Note: the PDK is modified. The flow below ran on IHP SG13G2 with a modified .lib file, in which the cells' delays, pin capacitances and power were randomly rescaled. The results are therefore not those of the original IHP SG13G2. The other PDK files (.lef, .gds, wire RC) are unchanged.

### config.mk
export PLATFORM = ihp-sg13g2
export DESIGN_NAME = clk_div_nco
export DESIGN_NICKNAME = d
export VERILOG_FILES = /design/src/rtl/clk_div_nco.sv
export SDC_FILE = /design/constraint.sdc
export NUM_CORES = 1
export LEC_CHECK = 0
export BUFFER_PORTS_ARGS = -buffer_cell sg13g2_buf_4
export CAP_MARGIN = 20
export CORE_MARGIN = 22
export CORE_UTILIZATION = 35
export DETAILED_ROUTE_END_ITERATION = 6
export LIB_FILES = /design/modified/sg13g2_stdcell_typ_1p20V_25C.lib
export PLACE_DENSITY = 0.53
export SYNTH_ARGS = -nofsm -noshare
export SYNTH_HDL_FRONTEND = slang
export SYNTH_SLANG_ARGS = --single-unit
### constraint.sdc
create_clock -name clk -period 2.2 [get_ports clk]
set_clock_uncertainty 0.1 [all_clocks]
set_input_delay 0 -clock clk [delete_from_list [all_inputs] [get_ports clk]]
set_output_delay 0 -clock clk [all_outputs]
set_load 0.1 [all_outputs]
### src/rtl/clk_div_nco.sv
// clk_div_nco
//   Multi-channel fractional clock divider built from one phase accumulator
//   per channel. Each rising edge an enabled channel adds its programmable
//   increment to its accumulator, modulo 2^ACC_W. The output frequency is
//   f_clk * inc / 2^ACC_W.
//
// Ports
//   clk       system clock, all state updates on the rising edge
//   reset     asynchronous, active-high reset
//   en        per-channel accumulate enable
//   sync_clr  synchronous clear of every accumulator (phase alignment)
//   inc_wr    one-cycle increment write strobe
//   inc_sel   channel index for the write; indices >= NUM_CH are ignored
//   inc_data  new increment value
//   clk_out   per-channel divided clock (accumulator MSB, ~50% duty)
//   tick      per-channel registered one-cycle pulse on accumulator wrap
//   inc_q     current increments, channel i at [i*ACC_W +: ACC_W]
module clk_div_nco #(
    parameter int NUM_CH      = 4,
    parameter int ACC_W       = 26,
    parameter int DEFAULT_INC = 160,
    parameter int CH_W        = 4
) (
    input  logic                      clk,
    input  logic                      reset,
    input  logic [NUM_CH-1:0]         en,
    input  logic                      sync_clr,
    input  logic                      inc_wr,
    input  logic [CH_W-1:0]           inc_sel,
    input  logic [ACC_W-1:0]          inc_data,
    output logic [NUM_CH-1:0]         clk_out,
    output logic [NUM_CH-1:0]         tick,
    output logic [NUM_CH*ACC_W-1:0]   inc_q
);

    localparam logic [ACC_W-1:0] DEF_INC = ACC_W'(DEFAULT_INC);

    logic [ACC_W-1:0]  acc [NUM_CH];
    logic [ACC_W-1:0]  inc [NUM_CH];
    logic [NUM_CH-1:0] tick_r;

    always_ff @(posedge clk or posedge reset) begin
        if (reset) begin
            for (int unsigned i = 0; i < NUM_CH; i++) begin
                acc[i] <= '0;
                inc[i] <= DEF_INC;
            end
            tick_r <= '0;
        end else begin
            for (int unsigned i = 0; i < NUM_CH; i++) begin
                if (sync_clr) begin
                    acc[i]    <= '0;
                    tick_r[i] <= 1'b0;
                end else if (en[i]) begin
                    // Carry out of the ACC_W+1 bit sum is the wrap strobe.
                    {tick_r[i], acc[i]} <= {1'b0, acc[i]} + {1'b0, inc[i]};
                end else begin
                    tick_r[i] <= 1'b0;
                end

                // Matching only existing channel indices drops out-of-range
                // writes. The add above sees the old increment this edge.
                if (inc_wr && (inc_sel == CH_W'(i))) begin
                    inc[i] <= inc_data;
                end
            end
        end
    end

    for (genvar g = 0; g < NUM_CH; g++) begin : g_out
        assign clk_out[g]                = acc[g][ACC_W-1];
        assign inc_q[g*ACC_W +: ACC_W]   = inc[g];
    end

    assign tick = tick_r;

endmodule
### ihp-sg13g2_excerpts/config.mk
# From ihp-sg13g2/config.mk (excerpt)
# A value set with ?= is a default, which the design's own settings replace.
export DONT_USE_CELLS += \
sg13g2_lgcp_1 \
sg13g2_sighold \
sg13g2_slgcp_1 \
sg13g2_dfrbp_2
export IO_PLACER_V ?= Metal2
export IO_PLACER_H ?= Metal3
export MIN_ROUTING_LAYER    ?= Metal2
export MAX_ROUTING_LAYER    ?= Metal5
### ihp-sg13g2_excerpts/tech.lef
# From ihp-sg13g2/lef/sg13g2_tech.lef (excerpt)
LAYER Metal2
  TYPE ROUTING ;
  DIRECTION VERTICAL ;
  PITCH 0.48 ;
  WIDTH 0.20 ;
END Metal2
LAYER Metal3
  TYPE ROUTING ;
  DIRECTION HORIZONTAL ;
  PITCH 0.42 ;
  WIDTH 0.20 ;
END Metal3
LAYER Metal4
  TYPE ROUTING ;
  DIRECTION VERTICAL ;
  PITCH 0.48 ;
  WIDTH 0.20 ;
END Metal4
LAYER Metal5
  TYPE ROUTING ;
  DIRECTION HORIZONTAL ;
  PITCH 0.42 ;
  WIDTH 0.20 ;
END Metal5
# From ihp-sg13g2/lef/sg13g2_stdcell.lef (excerpt)
SITE CoreSite
  CLASS CORE ;
  SIZE 0.48 BY 3.78 ;
END CoreSite
### ihp-sg13g2_excerpts/setRC.tcl
# From ihp-sg13g2/setRC.tcl (excerpt)
# Resistance in kohm and capacitance in pF, per um of wire. Final timing uses extracted values instead.
set_layer_rc -layer Metal2 -resistance 2.53519E-03 -capacitance 1.69121E-04
set_layer_rc -layer Metal3 -resistance 1.54329E-03 -capacitance 1.82832E-04
set_layer_rc -layer Metal4 -resistance 6.31424E-04 -capacitance 1.66454E-04
set_layer_rc -layer Metal5 -resistance 6.84051E-04 -capacitance 8.57431E-05
set_wire_rc -signal -resistance 2.07259E-03 -capacitance 1.73072E-04
set_wire_rc -clock -resistance 2.48603E-03 -capacitance 1.44812E-04
### ihp-sg13g2_excerpts/modified/cells.lib
/* Modified .lib (not the original IHP SG13G2 values) */
/* An excerpt, not the whole library; the values are the modified ones that the flow read. It holds,
   for a selection of cell families, the type with the most total area after synthesis. Some cells
   of the worst setup path after layout are included. Delay tables are given for some arcs of that
   path, cut to the rows and columns near its slews and loads. Where several tables fit an arc's
   edges, the slowest sets its delay; tables that set no delay on this path are left out. Further
   tables are examples, with their first few index points only. Everything else is left out. */
/* /design/modified/sg13g2_stdcell_typ_1p20V_25C.lib (modified) */
library (sg13g2_stdcell_typ_1p20V_25C) {
  delay_model : table_lookup;
  capacitive_load_unit (1,pf);
  leakage_power_unit : "1pW";
  time_unit : "1ns";
  voltage_unit : "1V";
  input_threshold_pct_fall : 50;
  input_threshold_pct_rise : 50;
  nom_voltage : 1.2;
  output_threshold_pct_fall : 50;
  output_threshold_pct_rise : 50;
  slew_lower_threshold_pct_fall : 20;
  slew_lower_threshold_pct_rise : 20;
  slew_upper_threshold_pct_fall : 80;
  slew_upper_threshold_pct_rise : 80;
  power_lut_template (POWER_7x7ds1) {
    variable_1 : input_transition_time;
    variable_2 : total_output_net_capacitance;
  }
  lu_table_template (TIMING_DELAY_7x7ds1) {
    variable_1 : input_net_transition;
    variable_2 : total_output_net_capacitance;
  }
  power_lut_template (passive_POWER_7x1ds1) {
    variable_1 : input_transition_time;
  }
  cell (sg13g2_a21oi_1) {
    area : 9.072;
    cell_leakage_power : 282.758;
    pin (Y) {
      direction : "output";
      function : "!((A1*A2)+B1)";
      max_capacitance : 0.3;
      timing () {
        related_pin : "A2";
        timing_sense : negative_unate;
        timing_type : combinational;
        cell_rise (TIMING_DELAY_7x7ds1) {
          index_1 ("0.0186, 0.0966, 0.174");
          index_2 ("0.001, 0.0234, 0.039");
          values ( \
            "0.0346157, 0.117464, 0.174383", \
            "0.0523684, 0.138371, 0.195379", \
            "0.0630857, 0.15591, 0.213466" \
          );
        }
      }
    }
    pin (A1) {
      direction : "input";
      capacitance : 0.00331531;
      rise_capacitance : 0.00328451;
      fall_capacitance : 0.00334611;
    }
    pin (A2) {
      direction : "input";
      capacitance : 0.00335444;
      rise_capacitance : 0.0034054;
      fall_capacitance : 0.00330348;
    }
    pin (B1) {
      direction : "input";
      capacitance : 0.00316612;
      rise_capacitance : 0.00324368;
      fall_capacitance : 0.00308857;
    }
  }
  cell (sg13g2_and2_1) {
    area : 9.072;
    cell_leakage_power : 287.605;
    pin (X) {
      direction : "output";
      function : "(A*B)";
      max_capacitance : 0.3;
      timing () {
        related_pin : "B";
        timing_sense : positive_unate;
        timing_type : combinational;
        cell_rise (TIMING_DELAY_7x7ds1) {
          index_1 ("0.0186, 0.0966");
          index_2 ("0.001, 0.0234");
          values ( \
            "0.0609434, 0.120148", \
            "0.0875325, 0.147416" \
          );
        }
      }
    }
    pin (A) {
      direction : "input";
      capacitance : 0.00221203;
      rise_capacitance : 0.0022136;
      fall_capacitance : 0.00221044;
    }
    pin (B) {
      direction : "input";
      capacitance : 0.00220642;
      rise_capacitance : 0.00225286;
      fall_capacitance : 0.00215998;
    }
  }
  cell (sg13g2_buf_1) {
    area : 7.2576;
    cell_leakage_power : 279.102;
    pin (X) {
      direction : "output";
      function : "A";
      max_capacitance : 0.3;
    }
    pin (A) {
      direction : "input";
      capacitance : 0.00276134;
      rise_capacitance : 0.00279713;
      fall_capacitance : 0.00272554;
    }
  }
  cell (sg13g2_dfrbpq_1) {
    area : 48.9888;
    cell_leakage_power : 704.512;
    pin (Q) {
      direction : "output";
      function : "IQ";
      max_capacitance : 0.3;
      timing () {
        related_pin : "CLK";
        timing_sense : non_unate;
        timing_type : rising_edge;
        cell_rise (TIMING_DELAY_7x7ds1) {
          index_1 ("0.0186, 0.0966");
          index_2 ("0.0234, 0.039");
          values ( \
            "0.21934, 0.262223", \
            "0.257105, 0.300103" \
          );
        }
      }
    }
    pin (CLK) {
      direction : "input";
      capacitance : 0.00249271;
      rise_capacitance : 0.00267242;
      fall_capacitance : 0.00228306;
      internal_power () {
        rise_power (passive_POWER_7x1ds1) {
          index_1 ("0.0186, 0.0966, 0.174");
          values ( \
            "0.0150236, 0.0144983, 0.0145342" \
          );
        }
      }
    }
    pin (D) {
      direction : "input";
      capacitance : 0.00127766;
      rise_capacitance : 0.00126858;
      fall_capacitance : 0.00128675;
    }
    pin (RESET_B) {
      direction : "input";
      capacitance : 0.00457799;
      rise_capacitance : 0.00458693;
      fall_capacitance : 0.00457054;
    }
    ff (IQ,IQN) {
      clear : "RESET_B'";
      clocked_on : "CLK";
      next_state : "D";
    }
  }
  cell (sg13g2_dlygate4sd3_1) {
    area : 16.3296;
    pin (X) {
      direction : "output";
      function : "A";
      max_capacitance : 0.3;
      timing () {
        related_pin : "A";
        timing_sense : positive_unate;
        timing_type : combinational;
        cell_rise (TIMING_DELAY_7x7ds1) {
          index_1 ("0.0186, 0.0966");
          index_2 ("0.001, 0.0234, 0.039");
          values ( \
            "0.334699, 0.410266, 0.453764", \
            "0.374099, 0.449703, 0.493122" \
          );
        }
      }
    }
    pin (A) {
      direction : "input";
      capacitance : 0.00183213;
      rise_capacitance : 0.00180946;
      fall_capacitance : 0.00185483;
    }
  }
  cell (sg13g2_inv_1) {
    area : 5.4432;
    cell_leakage_power : 173.259;
    pin (Y) {
      direction : "output";
      function : "!(A)";
      max_capacitance : 0.3;
      timing () {
        related_pin : "A";
        timing_sense : negative_unate;
        timing_type : combinational;
        cell_rise (TIMING_DELAY_7x7ds1) {
          index_1 ("0.0186, 0.0966");
          index_2 ("0.001, 0.0234, 0.039");
          values ( \
            "0.0117219, 0.0483912, 0.0730381", \
            "0.022705, 0.072606, 0.0982349" \
          );
        }
      }
    }
    pin (A) {
      direction : "input";
      capacitance : 0.00312552;
      rise_capacitance : 0.00318193;
      fall_capacitance : 0.00306912;
    }
  }
  cell (sg13g2_mux2_1) {
    area : 18.144;
    cell_leakage_power : 482.824;
    pin (X) {
      direction : "output";
      function : "(!S*A0)+(S*A1)";
      max_capacitance : 0.3;
      timing () {
        related_pin : "A0";
        timing_sense : positive_unate;
        timing_type : combinational;
        cell_rise (TIMING_DELAY_7x7ds1) {
          index_1 ("0.0186, 0.0966, 0.174");
          index_2 ("0.001, 0.0234");
          values ( \
            "0.0629876, 0.119291", \
            "0.0913016, 0.14787", \
            "0.110569, 0.16785" \
          );
        }
      }
      internal_power () {
        related_pin : "S";
        rise_power (POWER_7x7ds1) {
          index_1 ("0.0186, 0.0966");
          index_2 ("0.001, 0.0234");
          values ( \
            "0.0120721, 0.0125783", \
            "0.0119506, 0.0124312" \
          );
        }
      }
    }
    pin (A0) {
      direction : "input";
      capacitance : 0.00264152;
      rise_capacitance : 0.00268186;
      fall_capacitance : 0.00260118;
    }
    pin (A1) {
      direction : "input";
      capacitance : 0.00274038;
      rise_capacitance : 0.00278056;
      fall_capacitance : 0.0027002;
    }
    pin (S) {
      direction : "input";
      capacitance : 0.00479779;
      rise_capacitance : 0.00484176;
      fall_capacitance : 0.00475383;
    }
  }
  cell (sg13g2_nand2_1) {
    area : 7.2576;
    cell_leakage_power : 158.429;
    pin (Y) {
      direction : "output";
      function : "!(A*B)";
      max_capacitance : 0.3;
    }
    pin (A) {
      direction : "input";
      capacitance : 0.00331882;
      rise_capacitance : 0.00336679;
      fall_capacitance : 0.00327085;
    }
    pin (B) {
      direction : "input";
      capacitance : 0.00342484;
      rise_capacitance : 0.00356043;
      fall_capacitance : 0.00328923;
    }
  }
  cell (sg13g2_nand3_1) {
    area : 9.072;
    pin (Y) {
      direction : "output";
      function : "!(A*B*C)";
      max_capacitance : 0.3;
      timing () {
        related_pin : "B";
        timing_sense : negative_unate;
        timing_type : combinational;
        cell_fall (TIMING_DELAY_7x7ds1) {
          index_1 ("0.0186, 0.0966, 0.174");
          index_2 ("0.001, 0.0234");
          values ( \
            "0.0437181, 0.154687", \
            "0.0650267, 0.182913", \
            "0.0790783, 0.208781" \
          );
        }
      }
    }
    pin (A) {
      direction : "input";
      capacitance : 0.00331174;
      rise_capacitance : 0.0033531;
      fall_capacitance : 0.00327037;
    }
    pin (B) {
      direction : "input";
      capacitance : 0.00346091;
      rise_capacitance : 0.00358215;
      fall_capacitance : 0.00333968;
    }
    pin (C) {
      direction : "input";
      capacitance : 0.00342605;
      rise_capacitance : 0.00356529;
      fall_capacitance : 0.0032868;
    }
  }
  cell (sg13g2_nor2_1) {
    area : 7.2576;
    cell_leakage_power : 155.067;
    pin (Y) {
      direction : "output";
      function : "!(A+B)";
      max_capacitance : 0.3;
      timing () {
        related_pin : "B";
        timing_sense : negative_unate;
        timing_type : combinational;
        cell_rise (TIMING_DELAY_7x7ds1) {
          index_1 ("0.0186, 0.0966, 0.174, 0.3294");
          index_2 ("0.001, 0.0234");
          values ( \
            "0.0223295, 0.105767", \
            "0.0367405, 0.128008", \
            "0.0445247, 0.148963", \
            "0.0551481, 0.185766" \
          );
        }
      }
    }
    pin (A) {
      direction : "input";
      capacitance : 0.00297987;
      rise_capacitance : 0.00295194;
      fall_capacitance : 0.0030078;
    }
    pin (B) {
      direction : "input";
      capacitance : 0.00286068;
      rise_capacitance : 0.00293291;
      fall_capacitance : 0.00278843;
    }
  }
  cell (sg13g2_o21ai_1) {
    area : 9.072;
    cell_leakage_power : 262.145;
    pin (Y) {
      direction : "output";
      function : "!((A1+A2)*B1)";
      max_capacitance : 0.3;
      timing () {
        related_pin : "A1";
        timing_sense : negative_unate;
        timing_type : combinational;
        cell_rise (TIMING_DELAY_7x7ds1) {
          index_1 ("0.0186, 0.0966, 0.174");
          index_2 ("0.001, 0.0234");
          values ( \
            "0.0541416, 0.181138", \
            "0.0772321, 0.207386", \
            "0.092246, 0.22985" \
          );
        }
      }
    }
    pin (A1) {
      direction : "input";
      capacitance : 0.00428187;
      rise_capacitance : 0.00439951;
      fall_capacitance : 0.00416423;
    }
    pin (A2) {
      direction : "input";
      capacitance : 0.00424256;
      rise_capacitance : 0.00447998;
      fall_capacitance : 0.00400515;
    }
    pin (B1) {
      direction : "input";
      capacitance : 0.00407623;
      rise_capacitance : 0.00419052;
      fall_capacitance : 0.00396194;
    }
  }
  cell (sg13g2_or2_1) {
    area : 9.072;
    cell_leakage_power : 187.279;
    pin (X) {
      direction : "output";
      function : "(A+B)";
      max_capacitance : 0.3;
      timing () {
        related_pin : "A";
        timing_sense : positive_unate;
        timing_type : combinational;
        cell_rise (TIMING_DELAY_7x7ds1) {
          index_1 ("0.0966, 0.174");
          index_2 ("0.001, 0.0234");
          values ( \
            "0.086048, 0.147226", \
            "0.108097, 0.170075" \
          );
        }
      }
    }
    pin (A) {
      direction : "input";
      capacitance : 0.002765;
      rise_capacitance : 0.00275442;
      fall_capacitance : 0.00277557;
    }
    pin (B) {
      direction : "input";
      capacitance : 0.00257277;
      rise_capacitance : 0.00263084;
      fall_capacitance : 0.0025147;
    }
  }
  cell (sg13g2_xnor2_1) {
    area : 14.5152;
    cell_leakage_power : 397.325;
    pin (Y) {
      direction : "output";
      function : "!(A^B)";
      max_capacitance : 0.3;
      internal_power () {
        related_pin : "B";
        rise_power (POWER_7x7ds1) {
          index_1 ("0.0186, 0.0966, 0.174");
          index_2 ("0.001, 0.0234, 0.039");
          values ( \
            "0.0111365, 0.0110902, 0.0108376", \
            "0.0106645, 0.0108852, 0.0108315", \
            "0.0106723, 0.0109047, 0.0108277" \
          );
        }
      }
    }
    pin (A) {
      direction : "input";
      capacitance : 0.00685858;
      rise_capacitance : 0.00689908;
      fall_capacitance : 0.00681809;
    }
    pin (B) {
      direction : "input";
      capacitance : 0.00620774;
      rise_capacitance : 0.00623372;
      fall_capacitance : 0.00618175;
    }
  }
  cell (sg13g2_xor2_1) {
    area : 14.5152;
    pin (X) {
      direction : "output";
      function : "(A^B)";
      max_capacitance : 0.3;
      timing () {
        related_pin : "B";
        timing_sense : positive_unate;
        timing_type : combinational;
        when : "!A";
        cell_fall (TIMING_DELAY_7x7ds1) {
          index_1 ("0.0186, 0.0966");
          index_2 ("0.001, 0.0234");
          values ( \
            "0.0510076, 0.0893819", \
            "0.0706721, 0.109956" \
          );
        }
      }
    }
    pin (A) {
      direction : "input";
      capacitance : 0.00700923;
      rise_capacitance : 0.00709265;
      fall_capacitance : 0.00692579;
    }
    pin (B) {
      direction : "input";
      capacitance : 0.00626544;
      rise_capacitance : 0.00636446;
      fall_capacitance : 0.00616643;
    }
  }
}
The following results are with the modified .lib, not the original.
# Use of the excerpt's cells after synthesis
[synth_cell_usage] cell_type="dfrbpq_1" n=212 total_area_um2=10385.6
[synth_cell_usage] cell_type="mux2_1" n=100 total_area_um2=1814.4
[synth_cell_usage] cell_type="xnor2_1" n=105 total_area_um2=1524.1
[synth_cell_usage] cell_type="nor2_1" n=206 total_area_um2=1495.1
[synth_cell_usage] cell_type="nand2_1" n=161 total_area_um2=1168.5
[synth_cell_usage] cell_type="xor2_1" n=75 total_area_um2=1088.6
[synth_cell_usage] cell_type="buf_1" n=139 total_area_um2=1008.8
[synth_cell_usage] cell_type="o21ai_1" n=97 total_area_um2=880.0
[synth_cell_usage] cell_type="a21oi_1" n=94 total_area_um2=852.8
[synth_cell_usage] cell_type="inv_1" n=73 total_area_um2=397.4
[synth_cell_usage] cell_type="or2_1" n=32 total_area_um2=290.3
[synth_cell_usage] cell_type="and2_1" n=31 total_area_um2=281.2
[synth_cell_usage] cell_type="nand3_1" n=29 total_area_um2=263.1
[synth_cell_usage] cell_type="types not in the excerpt (21)" n=285 total_area_um2=3257.8
[synth_cell_usage] cell_type="all cells" n=1639 total_area_um2=24707.7

# Cell delays on the worst setup path of the routed design
# Loads are pin plus wire capacitance. Wire resistance can move a delay away from a plain table lookup.
[layout_launch] path_kind="register to register" launch_clk_at_ns=0.3182
[layout_path_arcs] cell_type="dfrbpq_1" pins="CLK to Q" edge_in_out="rise to rise" input_wire_delay_ns=0.0000 input_slew_ns=0.0263 load_pF=0.0245 cell_delay_ns=0.2261 t_out_ns=0.5443
[layout_path_arcs] cell_type="or2_1" pins="A to X" edge_in_out="rise to rise" input_wire_delay_ns=0.0001 input_slew_ns=0.1044 load_pF=0.0204 cell_delay_ns=0.1411 t_out_ns=0.6856
[layout_path_arcs] cell_type="and2_1" pins="B to X" edge_in_out="rise to rise" input_wire_delay_ns=0.0001 input_slew_ns=0.0836 load_pF=0.0092 cell_delay_ns=0.1048 t_out_ns=0.7905
[layout_path_arcs] cell_type="nand4_1" pins="B to Y" edge_in_out="rise to fall" input_wire_delay_ns=0.0002 input_slew_ns=0.0427 load_pF=0.0119 cell_delay_ns=0.1366 t_out_ns=0.9272
[layout_path_arcs] cell_type="nor2_1" pins="B to Y" edge_in_out="fall to rise" input_wire_delay_ns=0.0001 input_slew_ns=0.1365 load_pF=0.0093 cell_delay_ns=0.0771 t_out_ns=1.0044
[layout_path_arcs] cell_type="a221oi_1" pins="A2 to Y" edge_in_out="rise to fall" input_wire_delay_ns=0.0001 input_slew_ns=0.0683 load_pF=0.0163 cell_delay_ns=0.0922 t_out_ns=1.0967
[layout_path_arcs] cell_type="a221oi_1" pins="A2 to Y" edge_in_out="fall to rise" input_wire_delay_ns=0.0001 input_slew_ns=0.0906 load_pF=0.0132 cell_delay_ns=0.1611 t_out_ns=1.2579
[layout_path_arcs] cell_type="nand3_1" pins="B to Y" edge_in_out="rise to fall" input_wire_delay_ns=0.0001 input_slew_ns=0.1414 load_pF=0.0043 cell_delay_ns=0.0914 t_out_ns=1.3494
[layout_path_arcs] cell_type="a21o_1" pins="A2 to X" edge_in_out="fall to fall" input_wire_delay_ns=0.0000 input_slew_ns=0.0592 load_pF=0.0314 cell_delay_ns=0.1258 t_out_ns=1.4752
[layout_path_arcs] cell_type="a22oi_1" pins="A1 to Y" edge_in_out="fall to rise" input_wire_delay_ns=0.0003 input_slew_ns=0.0682 load_pF=0.0057 cell_delay_ns=0.0631 t_out_ns=1.5386
[layout_path_arcs] cell_type="nor4_1" pins="C to Y" edge_in_out="rise to fall" input_wire_delay_ns=0.0001 input_slew_ns=0.0586 load_pF=0.0077 cell_delay_ns=0.0394 t_out_ns=1.5781
[layout_path_arcs] cell_type="xor2_1" pins="B to X" edge_in_out="fall to fall" input_wire_delay_ns=0.0001 input_slew_ns=0.0296 load_pF=0.0091 cell_delay_ns=0.0676 t_out_ns=1.6458
[layout_path_arcs] cell_type="or3_1" pins="C to X" edge_in_out="fall to fall" input_wire_delay_ns=0.0001 input_slew_ns=0.0576 load_pF=0.0044 cell_delay_ns=0.1274 t_out_ns=1.7732
[layout_path_arcs] cell_type="a21oi_1" pins="A2 to Y" edge_in_out="fall to rise" input_wire_delay_ns=0.0000 input_slew_ns=0.0352 load_pF=0.0045 cell_delay_ns=0.0513 t_out_ns=1.8246
[layout_path_arcs] cell_type="dlygate4sd3_1" pins="A to X" edge_in_out="rise to rise" input_wire_delay_ns=0.0000 input_slew_ns=0.0412 load_pF=0.0048 cell_delay_ns=0.3588 t_out_ns=2.1834
[layout_capture] arrival_ns=2.1835 t_required_ns=2.2992 path_slack_ns=0.1158

The following results are with the modified .lib, not the original.
==> impl.org <==
** Clocking
- In this run the clock root is driven by a sg13g2_buf_8.
- The clock drives between 200 and 250 sinks.
- The clock reaches the later pin of the worst-skew pair after 320 ps.
- Clock-pin slew was measured on the worst setup and hold paths at 30 ps.
- CTS max path bufs :: 3
- TritonCTS clock tree :: done
- The number of clock buffers added by TritonCTS is 32.
- CTS built an H-tree with a depth of 2.

** Detailed routing
- In the routed design, unresolved DRC markers number 0.
- Once detail routing completed, the nets flagged for antenna violations numbered 0.
- First-pass iteration count of the detailed router :: 4
- After detailed routing, the number of vias per cell comes to between 6 and 7.
- Metal4 Wirelength :: around 680 um
- Total Wirelength :: 56300 um
- Detailed routing placed a total of between 20000 and 30000 um of wire on Metal3.
- Dividing the detail-routed wire length by the instance count gives 31.5 um.
- Signal routing reaches up to Metal5.
- The final route contains about 11k vias.
- Number of DRC markers in iteration 0 :: a little under 600
- Metal2 WL :: approximately 30000 um

** Placement
- Detailed placement finished with a half-perimeter wire length of roughly 43000 um.
- Number of buffers added on ports :: roughly 150
- Routability Congestion :: slightly above 0.5

** Worst hold path
- Classification of the worst-slack hold path :: input pin to flip-flop
- The startpoint identified for the worst hold timing path is inc_sel[3].

** Synth
- Counting distinct cell types in the post-synthesis netlist gives 34.
- Register area share after synthesis :: 42.0%
- Synthesized net count :: ~1.7k
- Synthesis produced a netlist whose cell count is between 1.5k and 2k.
- Post-synthesis sequential element count :: approximately 210
- Warnings, synthesis :: 1
- Post-synthesis instance area :: about 25000 um^2
- Avg Synthesized Cell Area :: between 15 and 20 um^2

** Finish
- Fin nets :: roughly 1.8k
- After filler insertion, the fill cell instance count of the layout stands at between 4k and 5k.
- The repair_antennas step left the layout with diodes totalling 0.
- Relative area change from synthesis to final layout :: 14.3%
- Fraction of final layout cells with drive strength greater than 1 :: between 10% and 20%

** STA
- Final period demand of the worst path :: 2080 ps
- Pins over their fanout limit :: 0
- After layout, the worst path uses approximately 95% of the clock period.
- Fin. Hold Viols :: 0
- Measured against its own limit, the worst slew margin works out to about 79%.
- The number of max-slew violations in the final report is 0.
- Slew at the pin closest to its max-slew limit :: approximately 530 ps
- After routing, the total negative slack on setup checks comes to 0 ps.
- Timing would allow up to ~480 MHz.
- RSZ-0062 raised after global routing :: false
- Final count of negative-setup-slack endpoints :: 0

** Die
- The floorplan step set the die height to 310 um.
- Die Footprint :: between 90000 and 100000 um^2
- Row Count :: 70
- Number of top-level design ports :: 150
- Initial standard-cell utilization of the core :: 35.2%
- Tap insertion was completed with 0 tapcells.
- Area of the placeable core :: ~70000 um^2
- Chip width :: 310 um

** Power and ir drop
- Summed over all cells, the static leakage comes to around 7300 nW.
- The worst-case IR drop observed on VDD is 0.00839 V.
- After layout, the design draws a total of roughly 20 mW.
- For this design the ratio of total power to cell area is between 700 and 800 nW/um^2.

** Worst setup path
- Register-to-register setup slack :: 120 ps
- The worst register-to-register path begins at acc[12].
- WP data arrival :: about 2200 ps
- Critical Path End Type :: flip-flop
- Reg2reg end :: acc[23]
- The critical path starts at acc[12].
- Crit-path max cell delay :: between 300 and 400 ps
- The critical path in this run is classified as flip-flop to flip-flop.
- The most critical setup path has its endpoint at acc[23].
- Worst Path Required :: 2300 ps
- In this design, the largest share of critical-path delay is due to simple AND/OR/NAND/NOR gates.
- Most frequent cell on the critical path :: sg13g2_a221oi_1
- Of all nets on the critical path, the largest fanout is 7.
- The number of buffers and inverters on the critical path is 1.
- Startpoint Class :: flip-flop
- Number of cell instances on the worst register-to-register path :: 14
- Series of cell instances along the critical path :: or2_1 -> and2_1 -> nand4_1 -> nor2_1 -> a221oi_1 -> a221oi_1 -> nand3_1 -> a21o_1 -> a22oi_1 -> nor4_1 -> xor2_1 -> or3_1 -> a21oi_1 -> dlygate4sd3_1
- Cell with the largest stage delay on the worst path :: sg13g2_dlygate4sd3_1
- The critical path crosses 14 cells after its start point.

** GRT
- Total global routing track utilization :: about 7.5%
- Antenna violations before repair :: 0
- Entering global routing, the biggest net connects 9 pins.
- Vias in the first global route :: 11.2k
- Total congestion overflow :: 0
- The first global-routing pass estimated approximately 84000 um of wire.

** Status
- The flow ran to the end, and the final reports show no timing, DRC or antenna violations.

** Flow run
- Max-cap violations in this run came to 0.
worst min-delay path by stage:
stage | end | slack (ps) | depth (start not counted)
floorplan | inc_q[5] | -40 | 1
global placement | acc[23] | 50 | 2
detailed placement | acc[23] | 50 | 2
CTS | inc_q[101] | 10 | 4
global route | inc_q[101] | 30 | 4
finish | inc_q[103] | 7 | 4
where the power goes:
part | total, mW | switching [mW] | internal [mW]
clock network | 4.51 | 1.22 | 3.28
logic | 6.14 | 3.36 | 2.78
registers | 9.72 | 0.941 | 8.78
total | 20.4 | 5.52 | 14.8
synth_stat cells:
cell type / instances / area, um^2
sg13g2_or2_1: 32 / 290
sg13g2_a22oi_1: 22 / 239
sg13g2_mux2_1: 100 / 1810
sg13g2_nand4_1: 18 / 196
sg13g2_nor2b_1: 22 / 200
sg13g2_a221oi_1: 36 / 523
sg13g2_xnor2_1: 105 / 1520
sg13g2_nor4_2: 1 / 21.8
sg13g2_nand3b_1: 16 / 203
sg13g2_or3_1: 20 / 254
sg13g2_buf_8: 4 / 94.3
sg13g2_nand2_1: 161 / 1170
sg13g2_and2_1: 31 / 281
sg13g2_a21oi_1: 94 / 853
sg13g2_buf_1: 139 / 1010
sg13g2_a21oi_2: 1 / 14.5
sg13g2_dfrbpq_1: 212 / 10400
sg13g2_nor3_2: 2 / 32.7
sg13g2_buf_4: 2 / 29.0
sg13g2_buf_2: 29 / 263
sg13g2_and3_1: 10 / 127
sg13g2_nor4_1: 8 / 87.1
sg13g2_o21ai_1: 97 / 880
sg13g2_inv_1: 73 / 397
sg13g2_nor2_2: 1 / 10.9
sg13g2_nor2_1: 206 / 1500
sg13g2_nor3_1: 29 / 263
sg13g2_or4_1: 5 / 72.6
sg13g2_nand3_1: 29 / 263
sg13g2_or3_2: 1 / 14.5
sg13g2_a21o_1: 21 / 267
sg13g2_xor2_1: 75 / 1090
sg13g2_and4_1: 2 / 29.0
sg13g2_nand2b_1: 35 / 318
state kept, by name, indices dropped and copies added, names as in the netlist:
signal,cells
acc,100
clk_out,4
inc_q,104
tick,4
what timing repair did:
action                                 CTS  global route
setup endpoints to repair                0             1
endpoints found under the hold margin  177             0
hold buffers                            38             0
setup buffers                            0             1
resized for setup                        0             3
layer usage:
layer	global-route usage [%]	vias up
Metal1	-	5854
Metal2	18.0	5089
Metal3	12.5	125
Metal4	0	2
Metal5	0	-
final cells by class:
cell class                 instances  area, um^2  share of cell area, %
multi-input combinational       1180       12500                   44.4
timing repair buffer             286        3510                   12.4
inverter                          73         397                   1.41
clock buffer                      34        1410                   5.00
sequential                       212       10400                   36.8
worst register-to-register path: stages (launching register included):
cell,delay [ps]
sg13g2_dfrbpq_1,230
sg13g2_or2_1,140
sg13g2_and2_1,100
sg13g2_nand4_1,140
sg13g2_nor2_1,80
sg13g2_a221oi_1,90
sg13g2_a221oi_1,160
sg13g2_nand3_1,90
sg13g2_a21o_1,130
sg13g2_a22oi_1,60
sg13g2_nor4_1,40
sg13g2_xor2_1,70
sg13g2_or3_1,130
sg13g2_a21oi_1,50
sg13g2_dlygate4sd3_1,360
cell families (layout without fill, tap and decap cells):
kind of cell | Yosys count | count (layout) | share of synthesized area, %
buf+inv | 247 | 393 | 7.26
mux | 100 | 100 | 7.34
simple gates | 629 | 629 | 21.6
compound gates | 271 | 271 | 11.2
xor+xnor | 180 | 180 | 10.6
flops | 212 | 212 | 42.0
metrics by stage:
stage / area [um^2] / utilization [%] / setup WS [ps] / instances / hold WS, ps
global route: 28200 / 40.2 / 3.76 / 1785 / 26.3
CTS: 28200 / 40.2 / 129 / 1784 / 14.7
floorplan: 24700 / - / 15.9 / 1639 / -44.0
global placement: 26200 / 37.3 / 379 / 1712 / 49.2
finish: 28200 / 40.2 / 116 / 1785 / 7.20
detailed placement: 26200 / 37.3 / 333 / 1712 / 49.1
cell usage in the layout, fill, tap and decap left out, types with 10 or more instances in the layout:
cell	n
sg13g2_dfrbpq_1	209
sg13g2_nor2_1	206
sg13g2_nand2_1	161
sg13g2_buf_4	149
sg13g2_xnor2_1	105
sg13g2_mux2_1	100
sg13g2_o21ai_1	97
sg13g2_a21oi_1	94
sg13g2_buf_1	93
sg13g2_xor2_1	75
sg13g2_inv_1	73
sg13g2_dlygate4sd3_1	38
sg13g2_a221oi_1	36
sg13g2_nand2b_1	35
sg13g2_or2_1	32
sg13g2_and2_1	31
sg13g2_nor3_1	29
sg13g2_nand3_1	29
sg13g2_buf_16	28
sg13g2_a22oi_1	22
sg13g2_nor2b_1	22
sg13g2_a21o_1	21
sg13g2_or3_1	20
sg13g2_nand4_1	18
sg13g2_nand3b_1	16
sg13g2_and3_1	10
Power figures use the tool's default switching activity.
